===== src/rtl/cdb_arbiter_pkg.sv =====
// rtl/cdb_arbiter_pkg.sv - rv32i_types writeback/CDB packet types and arbiter constants
package rv32i_types;

  localparam int NUM_WB_REQ      = 4;
  localparam int WB_REQ_LOAD     = 0;
  localparam int WB_REQ_DIV      = 1;
  localparam int WB_REQ_MUL      = 2;
  localparam int WB_REQ_ALU      = 3;
  localparam int WB_STARVE_LIMIT = 7;
  localparam int WB_AGE_W        = $clog2(WB_STARVE_LIMIT + 1);

  typedef struct packed {
    logic [31:0] monitor_pc_rdata;
    logic [31:0] monitor_rd_wdata;
    logic [4:0]  monitor_rd_addr;
  } rvfi_pkt_t;

  typedef struct packed {
    logic        valid;
    logic [5:0]  p_addr;
    logic [4:0]  rd_aaddr;
    logic [31:0] rd_data;
    logic [3:0]  rob_idx;
    rvfi_pkt_t   rvfi_pkt;
    logic [3:0]  br_bmask;
    logic [31:0] pc_next;
    logic        br_en;
    logic        br_mispred;
    logic [3:0]  br_bit;
    logic        prediction;
    logic [7:0]  pht_index;
    logic        is_branch;
  } wb_pkt_t;

  typedef struct packed {
    logic        cdb_broadcast;
    logic [5:0]  p_addr;
    logic [4:0]  aaddr;
    logic [31:0] cdb_rd;
    logic [3:0]  rob_idx;
    rvfi_pkt_t   rvfi_pkt;
    logic [3:0]  br_bmask;
    logic [31:0] pc_next;
    logic        br_en;
    logic        br_mispred;
    logic [3:0]  br_bit;
    logic        prediction;
    logic [7:0]  pht_index;
    logic        is_branch;
  } cdb_pkt_t;

  // x0 writes never carry data onto the bus; loads report the forced value to rvfi
  function automatic cdb_pkt_t wb_to_cdb(input wb_pkt_t p, input logic is_load, input logic is_br);
    cdb_pkt_t c;
    c               = '0;
    c.cdb_broadcast = 1'b1;
    c.p_addr        = p.p_addr;
    c.aaddr         = p.rd_aaddr;
    c.cdb_rd        = (p.rd_aaddr == 5'd0) ? 32'd0 : p.rd_data;
    c.rob_idx       = p.rob_idx;
    c.rvfi_pkt      = p.rvfi_pkt;
    if (is_load) c.rvfi_pkt.monitor_rd_wdata = c.cdb_rd;
    c.br_bmask      = p.br_bmask;
    c.pc_next       = p.pc_next;
    c.br_en         = p.br_en;
    if (is_br) begin
      c.br_mispred = p.br_mispred;
      c.br_bit     = p.br_bit;
      c.prediction = p.prediction;
      c.pht_index  = p.pht_index;
      c.is_branch  = p.is_branch;
    end
    return c;
  endfunction

endpackage


===== src/rtl/cdb_arbiter_age_pick.sv =====
// rtl/cdb_arbiter_age_pick.sv - cdb_age_pick: starved-first, lowest-index-first one-hot pick of two
module cdb_age_pick
  #(parameter int N = 4)
  (
  input  logic [N-1:0] occ,
  input  logic [N-1:0] starved,
  input  logic [N-1:0] kill,
  output logic [N-1:0] gnt0,
  output logic [N-1:0] gnt1
);

  function automatic logic [N-1:0] first_of(input logic [N-1:0] v);
    logic [N-1:0] r;
    r = '0;
    for (int i = N - 1; i >= 0; i--) begin
      if (v[i]) begin
        r    = '0;
        r[i] = 1'b1;
      end
    end
    return r;
  endfunction

  function automatic logic [N-1:0] pick(input logic [N-1:0] e, input logic [N-1:0] s);
    return (|(e & s)) ? first_of(e & s) : first_of(e);
  endfunction

  logic [N-1:0] elig;

  always_comb begin
    elig = occ & ~kill;
    gnt0 = pick(elig, starved);
    gnt1 = pick(elig & ~gnt0, starved);
  end

endmodule


===== src/rtl/cdb_arbiter.sv =====
// rtl/cdb_arbiter.sv - writeback holding slots and dual-CDB scheduler with aging and branch kill
// Optional: CDB_SHARE_EN lets general overflow use cdb_pkt2 when the branch slot is empty.
module cdb_arbiter
  import rv32i_types::*;
  #(
  parameter int NUM_REQ      = NUM_WB_REQ,
  parameter int STARVE_LIMIT = WB_STARVE_LIMIT
  )
  (
  input  logic               clk,
  input  logic               rst_n,
  input  wb_pkt_t            req_pkt [NUM_REQ],
  output logic [NUM_REQ-1:0] req_ready,
  input  wb_pkt_t            br_pkt,
  output logic               br_ready,
  output cdb_pkt_t           cdb_pkt,
  output cdb_pkt_t           cdb_pkt2
);

  localparam int AGE_W = $clog2(STARVE_LIMIT + 1);
`ifdef CDB_SHARE_EN
  localparam bit SHARE_EN = 1'b1;
`else
  localparam bit SHARE_EN = 1'b0;
`endif

  wb_pkt_t            slot [NUM_REQ];
  logic [AGE_W-1:0]   age  [NUM_REQ];
  logic [NUM_REQ-1:0] occ;
  wb_pkt_t            br_slot;
  logic               br_occ;

  logic               mispred;
  logic [3:0]         clr_mask;
  logic [NUM_REQ-1:0] kill, in_kill, starved;
  logic [NUM_REQ-1:0] gnt0, gnt1, gnt2, gnt;

  // Resolution always comes from the branch broadcast of this same cycle
  always_comb begin
    mispred  = br_occ && br_slot.br_mispred;
    clr_mask = (br_occ && !br_slot.br_mispred) ? br_slot.br_bit : 4'd0;
    for (int i = 0; i < NUM_REQ; i++) begin
      kill[i]    = occ[i] && mispred && (|(slot[i].br_bmask & br_slot.br_bit));
      in_kill[i] = mispred && (|(req_pkt[i].br_bmask & br_slot.br_bit));
      starved[i] = (age[i] == AGE_W'(STARVE_LIMIT));
    end
  end

  cdb_age_pick #(.N(NUM_REQ)) u_pick (
    .occ     (occ),
    .starved (starved),
    .kill    (kill),
    .gnt0    (gnt0),
    .gnt1    (gnt1)
  );

  always_comb begin
    gnt2      = (SHARE_EN && !br_occ) ? gnt1 : '0;
    gnt       = gnt0 | gnt2;
    req_ready = ~occ | gnt | kill | in_kill;
    br_ready  = !br_occ || br_occ;
  end

  always_comb begin
    cdb_pkt  = '0;
    cdb_pkt2 = '0;
    for (int i = 0; i < NUM_REQ; i++) begin
      if (gnt0[i]) cdb_pkt  = wb_to_cdb(slot[i], 1'(i == WB_REQ_LOAD), 1'b0);
      if (gnt2[i]) cdb_pkt2 = wb_to_cdb(slot[i], 1'(i == WB_REQ_LOAD), 1'b0);
    end
    if (br_occ) cdb_pkt2 = wb_to_cdb(br_slot, 1'b0, 1'b1);
  end

  always_ff @(posedge clk or negedge rst_n) begin
    if (!rst_n) begin
      for (int i = 0; i < NUM_REQ; i++) begin
        slot[i] <= '0;
        age[i]  <= '0;
      end
      occ     <= '0;
      br_slot <= '0;
      br_occ  <= 1'b0;
    end else begin
      for (int i = 0; i < NUM_REQ; i++) begin
        if (req_pkt[i].valid && req_ready[i] && !in_kill[i]) begin
          slot[i]          <= req_pkt[i];
          slot[i].br_bmask <= req_pkt[i].br_bmask & ~clr_mask;
          occ[i]           <= 1'b1;
          age[i]           <= '0;
        end else if (!occ[i] || gnt[i] || kill[i]) begin
          occ[i] <= 1'b0;
          age[i] <= '0;
        end else begin
          slot[i].br_bmask <= slot[i].br_bmask & ~clr_mask;
          if (!starved[i]) age[i] <= age[i] + 1'b1;
        end
      end
      br_occ <= br_pkt.valid;
      if (br_pkt.valid) br_slot <= br_pkt;
    end
  end

endmodule

===== config.mk =====
export PLATFORM = asap7
export DESIGN_NAME = cdb_arbiter
export DESIGN_NICKNAME = d
export VERILOG_FILES = /design/src/rtl/cdb_arbiter_pkg.sv /design/src/rtl/cdb_arbiter_age_pick.sv /design/src/rtl/cdb_arbiter.sv
export SDC_FILE = /design/constraint.sdc
export NUM_CORES = 1
export LEC_CHECK = 0
export BUFFER_PORTS_ARGS = -buffer_cell BUFx2_ASAP7_75t_R
export CAP_MARGIN = 20
export CORE_ASPECT_RATIO = 1.4
export CORE_MARGIN = 0.75
export CORE_UTILIZATION = 40
export CORNER = TC
export DETAILED_ROUTE_END_ITERATION = 12
export GPL_TIMING_DRIVEN = 0
export RECOVER_POWER = 100
export SLEW_MARGIN = 20
export SYNTH_ARGS = -nofsm -noshare
export SYNTH_HDL_FRONTEND = slang
export SYNTH_HIERARCHICAL = 1
export SYNTH_MINIMUM_KEEP_SIZE = 0
export SYNTH_SLANG_ARGS = --single-unit

===== constraint.sdc =====
# times in ps, capacitances in fF
create_clock -name clk -period 605 [get_ports clk]
set_input_delay 30.25 -clock clk [delete_from_list [all_inputs] [get_ports clk]]
set_output_delay 30.25 -clock clk [all_outputs]
set_load 0.5 [all_outputs]

==> results.json, run 1 <==
{
  "dp_cells": 6467,
  "final_cell_mix": "BUFx2 (3,331), AO21x1 (855), TIEHIx1 (766), DFFASRHQNx1 (765), INVx1 (634)",
  "drt_pass1_iterations": 7,
  "timing.rr.start": "br_occ$_DFF_PN0_",
  "totalWireLength_um": 24400,
  "fin_setup_tns_ps": 0,
  "status": "complete, but fails checks",
  "cts_buffers": 43,
  "finalWeightedCongestion": 0.655,
  "num_io_pins": 1190,
  "fin_cells": 8494,
  "cts.path.max_buffers": 3,
  "die_area_um2": 1590,
  "die_w_um": 33.9,
  "critPathCaptureType": "output port",
  "hold_viol": 0,
  "dpl.hpwl_um": 18300,
  "r2r_slack_ps": 77,
  "reg2reg_depth": 16,
  "numPortBuffers": 1077,
  "clk_latency_ps": 92,
  "slowest_stage": "DFFASRHQNx1",
  "critPathMaxFanout": 10,
  "filler_cell_count": 8033,
  "cp_slowest_stage_delay_ps": 60,
  "drc_errors": 0,
  "fin_hold_ws_ps": 2.09,
  "final_common_cell": "BUFx2",
  "fp.dieH_um": 46.8,
  "numClockSinks": 765,
  "rr_endpoint": "slot[647]$_DFFE_PN0P_",
  "min_period_ps": 588,
  "cap_violations": 0,
  "leakage_nw": 645,
  "violations": "max-slew violations",
  "start_util": 0.403,
  "cts_tree": "done",
  "avgSynthCellArea_um2": 0.140,
  "relSlewSlack": -0.240,
  "finalSetupViolCount": 0,
  "drive_gt1_frac": 0.474,
  "ys.warnings.count": 33,
  "powerDensity_nw_per_um2": 9830,
  "grt_max_degree": 85,
  "cts-root-buf": "BUFx16f",
  "worstPathArrival_ps": 557,
  "hold_path.class": "in2reg",
  "track_usage": 0.174,
  "crit_path_start_kind": "register",
  "grt_overflow": 0,
  "clock_skew_ps": 12.0,
  "synth_area_um2": 587,
  "cp.required_ps": 575,
  "finalMaxSlewViolations": 347,
  "period_share": 0.971,
  "path_cells": "BUFx6f > NOR2x2 > OA21x2 > AND2x2 > INVx1 > AO33x2 > NOR2x1 > OA21x2 > INVx4 > BUFx12f > BUFx12f > OR3x1 > OA211x2 > AOI211x1 > AO21x1 > BUFx3",
  "synthCells": 4183,
  "post_drt_wl_per_cell_um": 2.87,
  "first_global_vias": 51382,
  "endpoint": "cdb_pkt[165]",
  "cpLargestDelayFamily": "compound AO/OA/AOI/OAI gates",
  "vdd_drop_max_v": 0.00641,
  "syn_to_final_growth_pct": 50.4,
  "nets": 8892,
  "cp.depth": 16,
  "rows": 167,
  "drt_iter0_drc": 1258,
  "path_clk_slew_ps": 25,
  "num_antenna_cells": 0,
  "ant_nets": 0,
  "crit_start": "br_occ$_DFF_PN0_",
  "crit_buf_inv": 6,
  "via_per_inst": 7.09,
  "core_region_area_um2": 1460,
  "tightest_slew_ps": 397,
  "vias": 60196,
  "grt_pass1_wl_um": 33100,
  "final_util": 0.606,
  "critPathKind": "reg2out",
  "htree_levels": 2,
  "fmaxAchievable_mhz": 1700
}
## worst min path at each step
stage | from | endpoint | slack, ps | depth (start not counted)
final | req_pkt[294] | slot[294]$_DFFE_PN0P_ | 2 | 5
after global routing | req_pkt[109] | slot[109]$_DFFE_PN0P_ | -0.9 | 5
after CTS | req_pkt[153] | slot[153]$_DFFE_PN0P_ | -37 | 3
after detailed placement | br_pkt[168] | br_occ$_DFF_PN0_ | 44 | 1
after global placement | br_pkt[168] | br_occ$_DFF_PN0_ | 44 | 1
after floorplan | rst_n | age[0]$_DFFE_PN0P_ | 9 | 0
## metal layers
metal | share of wire | wire (µm) | up-vias | global-route usage
M7 | 0 | 0 | - | 0
M2 | 0.30 | 7360 | 32716 | 0.355
M5 | 0.041 | 998 | 16 | 0.0486
M1 | - | - | 21398 | -
M3 | 0.50 | 12200 | 5411 | 0.364
M4 | 0.16 | 3820 | 655 | 0.0862
M6 | 0.00012 | 3 | 0 | 0
## stage by stage
stage / cell area (µm²) / setup slack [ps] / power (mW)
floorplan: 622 / 112 / 5.54
global placement: 712 / -1003 / 6.84
detailed placement: 717 / -31.6 / 6.83
CTS: 840 / -2.96 / 8.52
global route: 883 / -0.119 / 8.90
finish: 883 / 17.3 / 8.68
## state kept, by name (all words and copies together) (netlist names)
name     cells
age         12
br_occ       1
br_slot    168
occ          4
slot       580
## tightest hold or removal path: cells and delay by family
family,cells,cell delay [ps]
buffers and inverters,3,50
AOI/OAI and AO/OA,1,17
and+or+nand+nor,1,15
## repair_timing
item / in CTS / in global routing
cloned: 1 / 0
hold buffers: 1313 / 621
endpoints found under the setup margin: 155 / 139
pin swaps: 4 / 6
setup buffers: 12 / 5
endpoints found under the hold margin: 820 / 314
## cell type report
| class | count | area [µm²] | share of cell area |
|---|---|---|---|
| tie | 781 | 34.2 | 0.0387 |
| inverter | 641 | 28.3 | 0.0320 |
| timing repair buffer | 3039 | 223 | 0.252 |
| tap | 418 | 12.2 | 0.0138 |
| clock inverter | 13 | 1.33 | 0.00150 |
| multi-input combinational | 2335 | 235 | 0.266 |
| clock buffer | 63 | 22.1 | 0.0250 |
| sequential | 765 | 290 | 0.328 |
| buffer | 439 | 37.5 | 0.0425 |
## report_power, final
group / switching (mW) / internal, mW
sequential: 0.403 / 2.21
combinational: 2.33 / 2.35
clock: 0.569 / 0.823
total: 3.30 / 5.38
No activity file was read; power rests on OpenSTA's default activity.
==> inputs of run 2 (changes only) <==
Settings changed: CELL_PAD_IN_SITES_DETAIL_PLACEMENT from default to 1, CELL_PAD_IN_SITES_GLOBAL_PLACEMENT from default to 1, CORE_AREA from default to 0.8 0.8 40.3 40.5, CORE_ASPECT_RATIO 1.4 to default, CORE_MARGIN 0.75 to default, CORE_UTILIZATION 40 to default, DIE_AREA from default to 0 0 41.1 41.3, PLACE_DENSITY_LB_ADDON from default to 0.1, SLEW_MARGIN 20 to 5.
==> run 2 against run 1 <==
Against the previous run:
- register-to-register slack got worse by 19 ps
- sequential share of layout area down 1.8 points
- the run still ends with max-slew violations unresolved
- critical path depth is the same
- critical path type unchanged
- utilization down 0.97 points
==> results.json, run 2 (synthesized netlist as in run 1, its figures left out) <==
{
  "clock_skew_ps": 12.7,
  "violations": "max-slew violations",
  "ant_nets": 0,
  "finalSetupViolCount": 0,
  "critPathMaxFanout": 10,
  "num_io_pins": 1190,
  "period_share": 0.983,
  "first_global_vias": 54259,
  "grt_max_degree": 95,
  "hold_viol": 0,
  "clk_latency_ps": 108,
  "numClockSinks": 765,
  "drive_gt1_frac": 0.519,
  "dpl.hpwl_um": 18900,
  "cts_tree": "done",
  "dp_cells": 6417,
  "critPathKind": "reg2out",
  "finalWeightedCongestion": 0.626,
  "vdd_drop_max_v": 0.00369,
  "die_w_um": 41.1,
  "cp.required_ps": 575,
  "relSlewSlack": -0.336,
  "finalMaxSlewViolations": 248,
  "placed_area_um2": 715,
  "fp.dieH_um": 41.3,
  "crit_path_start_kind": "register",
  "vias": 66808,
  "crit_start": "br_slot[13]$_DFFE_PN0P_",
  "r2r_slack_ps": 58,
  "path_clk_slew_ps": 17,
  "hold_depth": 6,
  "power_mw": 9.10,
  "grt_pass1_wl_um": 35800,
  "core_region_area_um2": 1570,
  "powerDensity_nw_per_um2": 9750,
  "status": "complete, but fails checks",
  "nets": 9616,
  "cts-root-buf": "BUFx8",
  "tightest_slew_ps": 428,
  "fin_hold_ws_ps": 5.08,
  "rows": 147,
  "htree_levels": 2,
  "totalWireLength_um": 29100,
  "top_register": "slot",
  "reg_top3": "slot: 580 flops, br_slot: 168 flops, age: 12 flops",
  "num_antenna_cells": 0,
  "finish.instance_area_um2": 934,
  "largest_reg_flops": 580,
  "cts_buffers": 46,
  "drt_iter0_drc": 1522,
  "syn_to_final_growth_pct": 58.9,
  "grt_overflow": 0,
  "track_usage": 0.177,
  "final_util": 0.596,
  "fin_setup_tns_ps": 0,
  "final_common_cell": "BUFx2",
  "filler_cell_count": 12812,
  "timing.rr.start": "br_slot[10]$_DFFE_PN0P_",
  "rsz0062_at_grt": "true",
  "critPathCaptureType": "output port",
  "die_area_um2": 1700,
  "cts.path.max_buffers": 3,
  "hp-start": "req_pkt[279]",
  "whs_endpoint": "slot[279]$_DFFE_PN0P_",
  "rr_endpoint": "slot[273]$_DFFE_PN0P_",
  "fin_ws_ps": 10.0,
  "ff_latch_area_um2": 290,
  "min_period_ps": 595,
  "start_util": 0.375,
  "cap_violations": 0,
  "final_cell_mix": "BUFx2 (4,002), AO21x1 (855), TIEHIx1 (766), DFFASRHQNx1 (765), INVx1 (624)",
  "multi_input_area_um2": 235,
  "hold_path.class": "in2reg",
  "place_ws_ps": -22.6,
  "fin_cells": 9172,
  "drt_pass1_iterations": 5,
  "drc_errors": 0,
  "reg2reg_depth": 15,
  "worstPathArrival_ps": 565,
  "post_drt_wl_per_cell_um": 3.17,
  "leakage_nw": 709,
  "numPortBuffers": 1077,
  "fmaxAchievable_mhz": 1680,
  "via_per_inst": 7.28
}
-- run 2: report_power, final --
part / switching, mW / total [mW] / internal [mW]
sequential: 0.401 / 2.61 / 2.21
combinational: 2.59 / 5.32 / 2.73
clock: 0.575 / 1.18 / 0.601
total: 3.56 / 9.10 / 5.54
-- run 2: cell type report --
type	instances	share of cell area
timing repair buffer	3760	0.298
inverter	641	0.0305
tap	368	0.0115
clock inverter	12	0.00106
tie	781	0.0366
sequential	765	0.311
buffer	439	0.0416
clock buffer	71	0.0186
multi-input combinational	2335	0.252
-- run 2: timing repair --
action | 4_1_cts | 5_1_grt
hold buffers | 1308 | 1328
endpoints found under the hold margin | 952 | 550
setup buffers | 19 | 9
gates cloned | 5 | 4
pin swaps | 10 | 9
endpoints found under the setup margin | 155 | 142
-- run 2: layer usage --
layer  GRT usage  wire length (µm)  up-vias
M3         0.351             14400     6216
M6             0                 6        0
M1             -                 -    22850
M4        0.0817              4220      995
M7             0                 0        -
M2         0.376              9090    36739
M5        0.0624              1310        8
-- run 2: worst max-delay path, stage by stage, from the launching register on --
cell and delay, ps:
DFFASRHQNx1 59, BUFx6f 26, OAI22x1 14, OA21x2 29, AND2x4 20, INVx3 10, AND2x4 21, AO21x1 20
OA21x2 25, NOR2x2 21, BUFx6f 33, BUFx4f 32, OR3x1 32, OA211x2 41, AOI211x1 16, AO21x1 24
BUFx2 21
-- run 2: how the worst max path moves through the flow --
stage / end
2_1_floorplan: cdb_pkt[59]
3_3_place_gp: br_slot[100]$_DFFE_PN0P_
3_5_place_dp: cdb_pkt[165]
4_1_cts: cdb_pkt[60]
5_1_grt: cdb_pkt[19]
6_report: cdb_pkt[22]
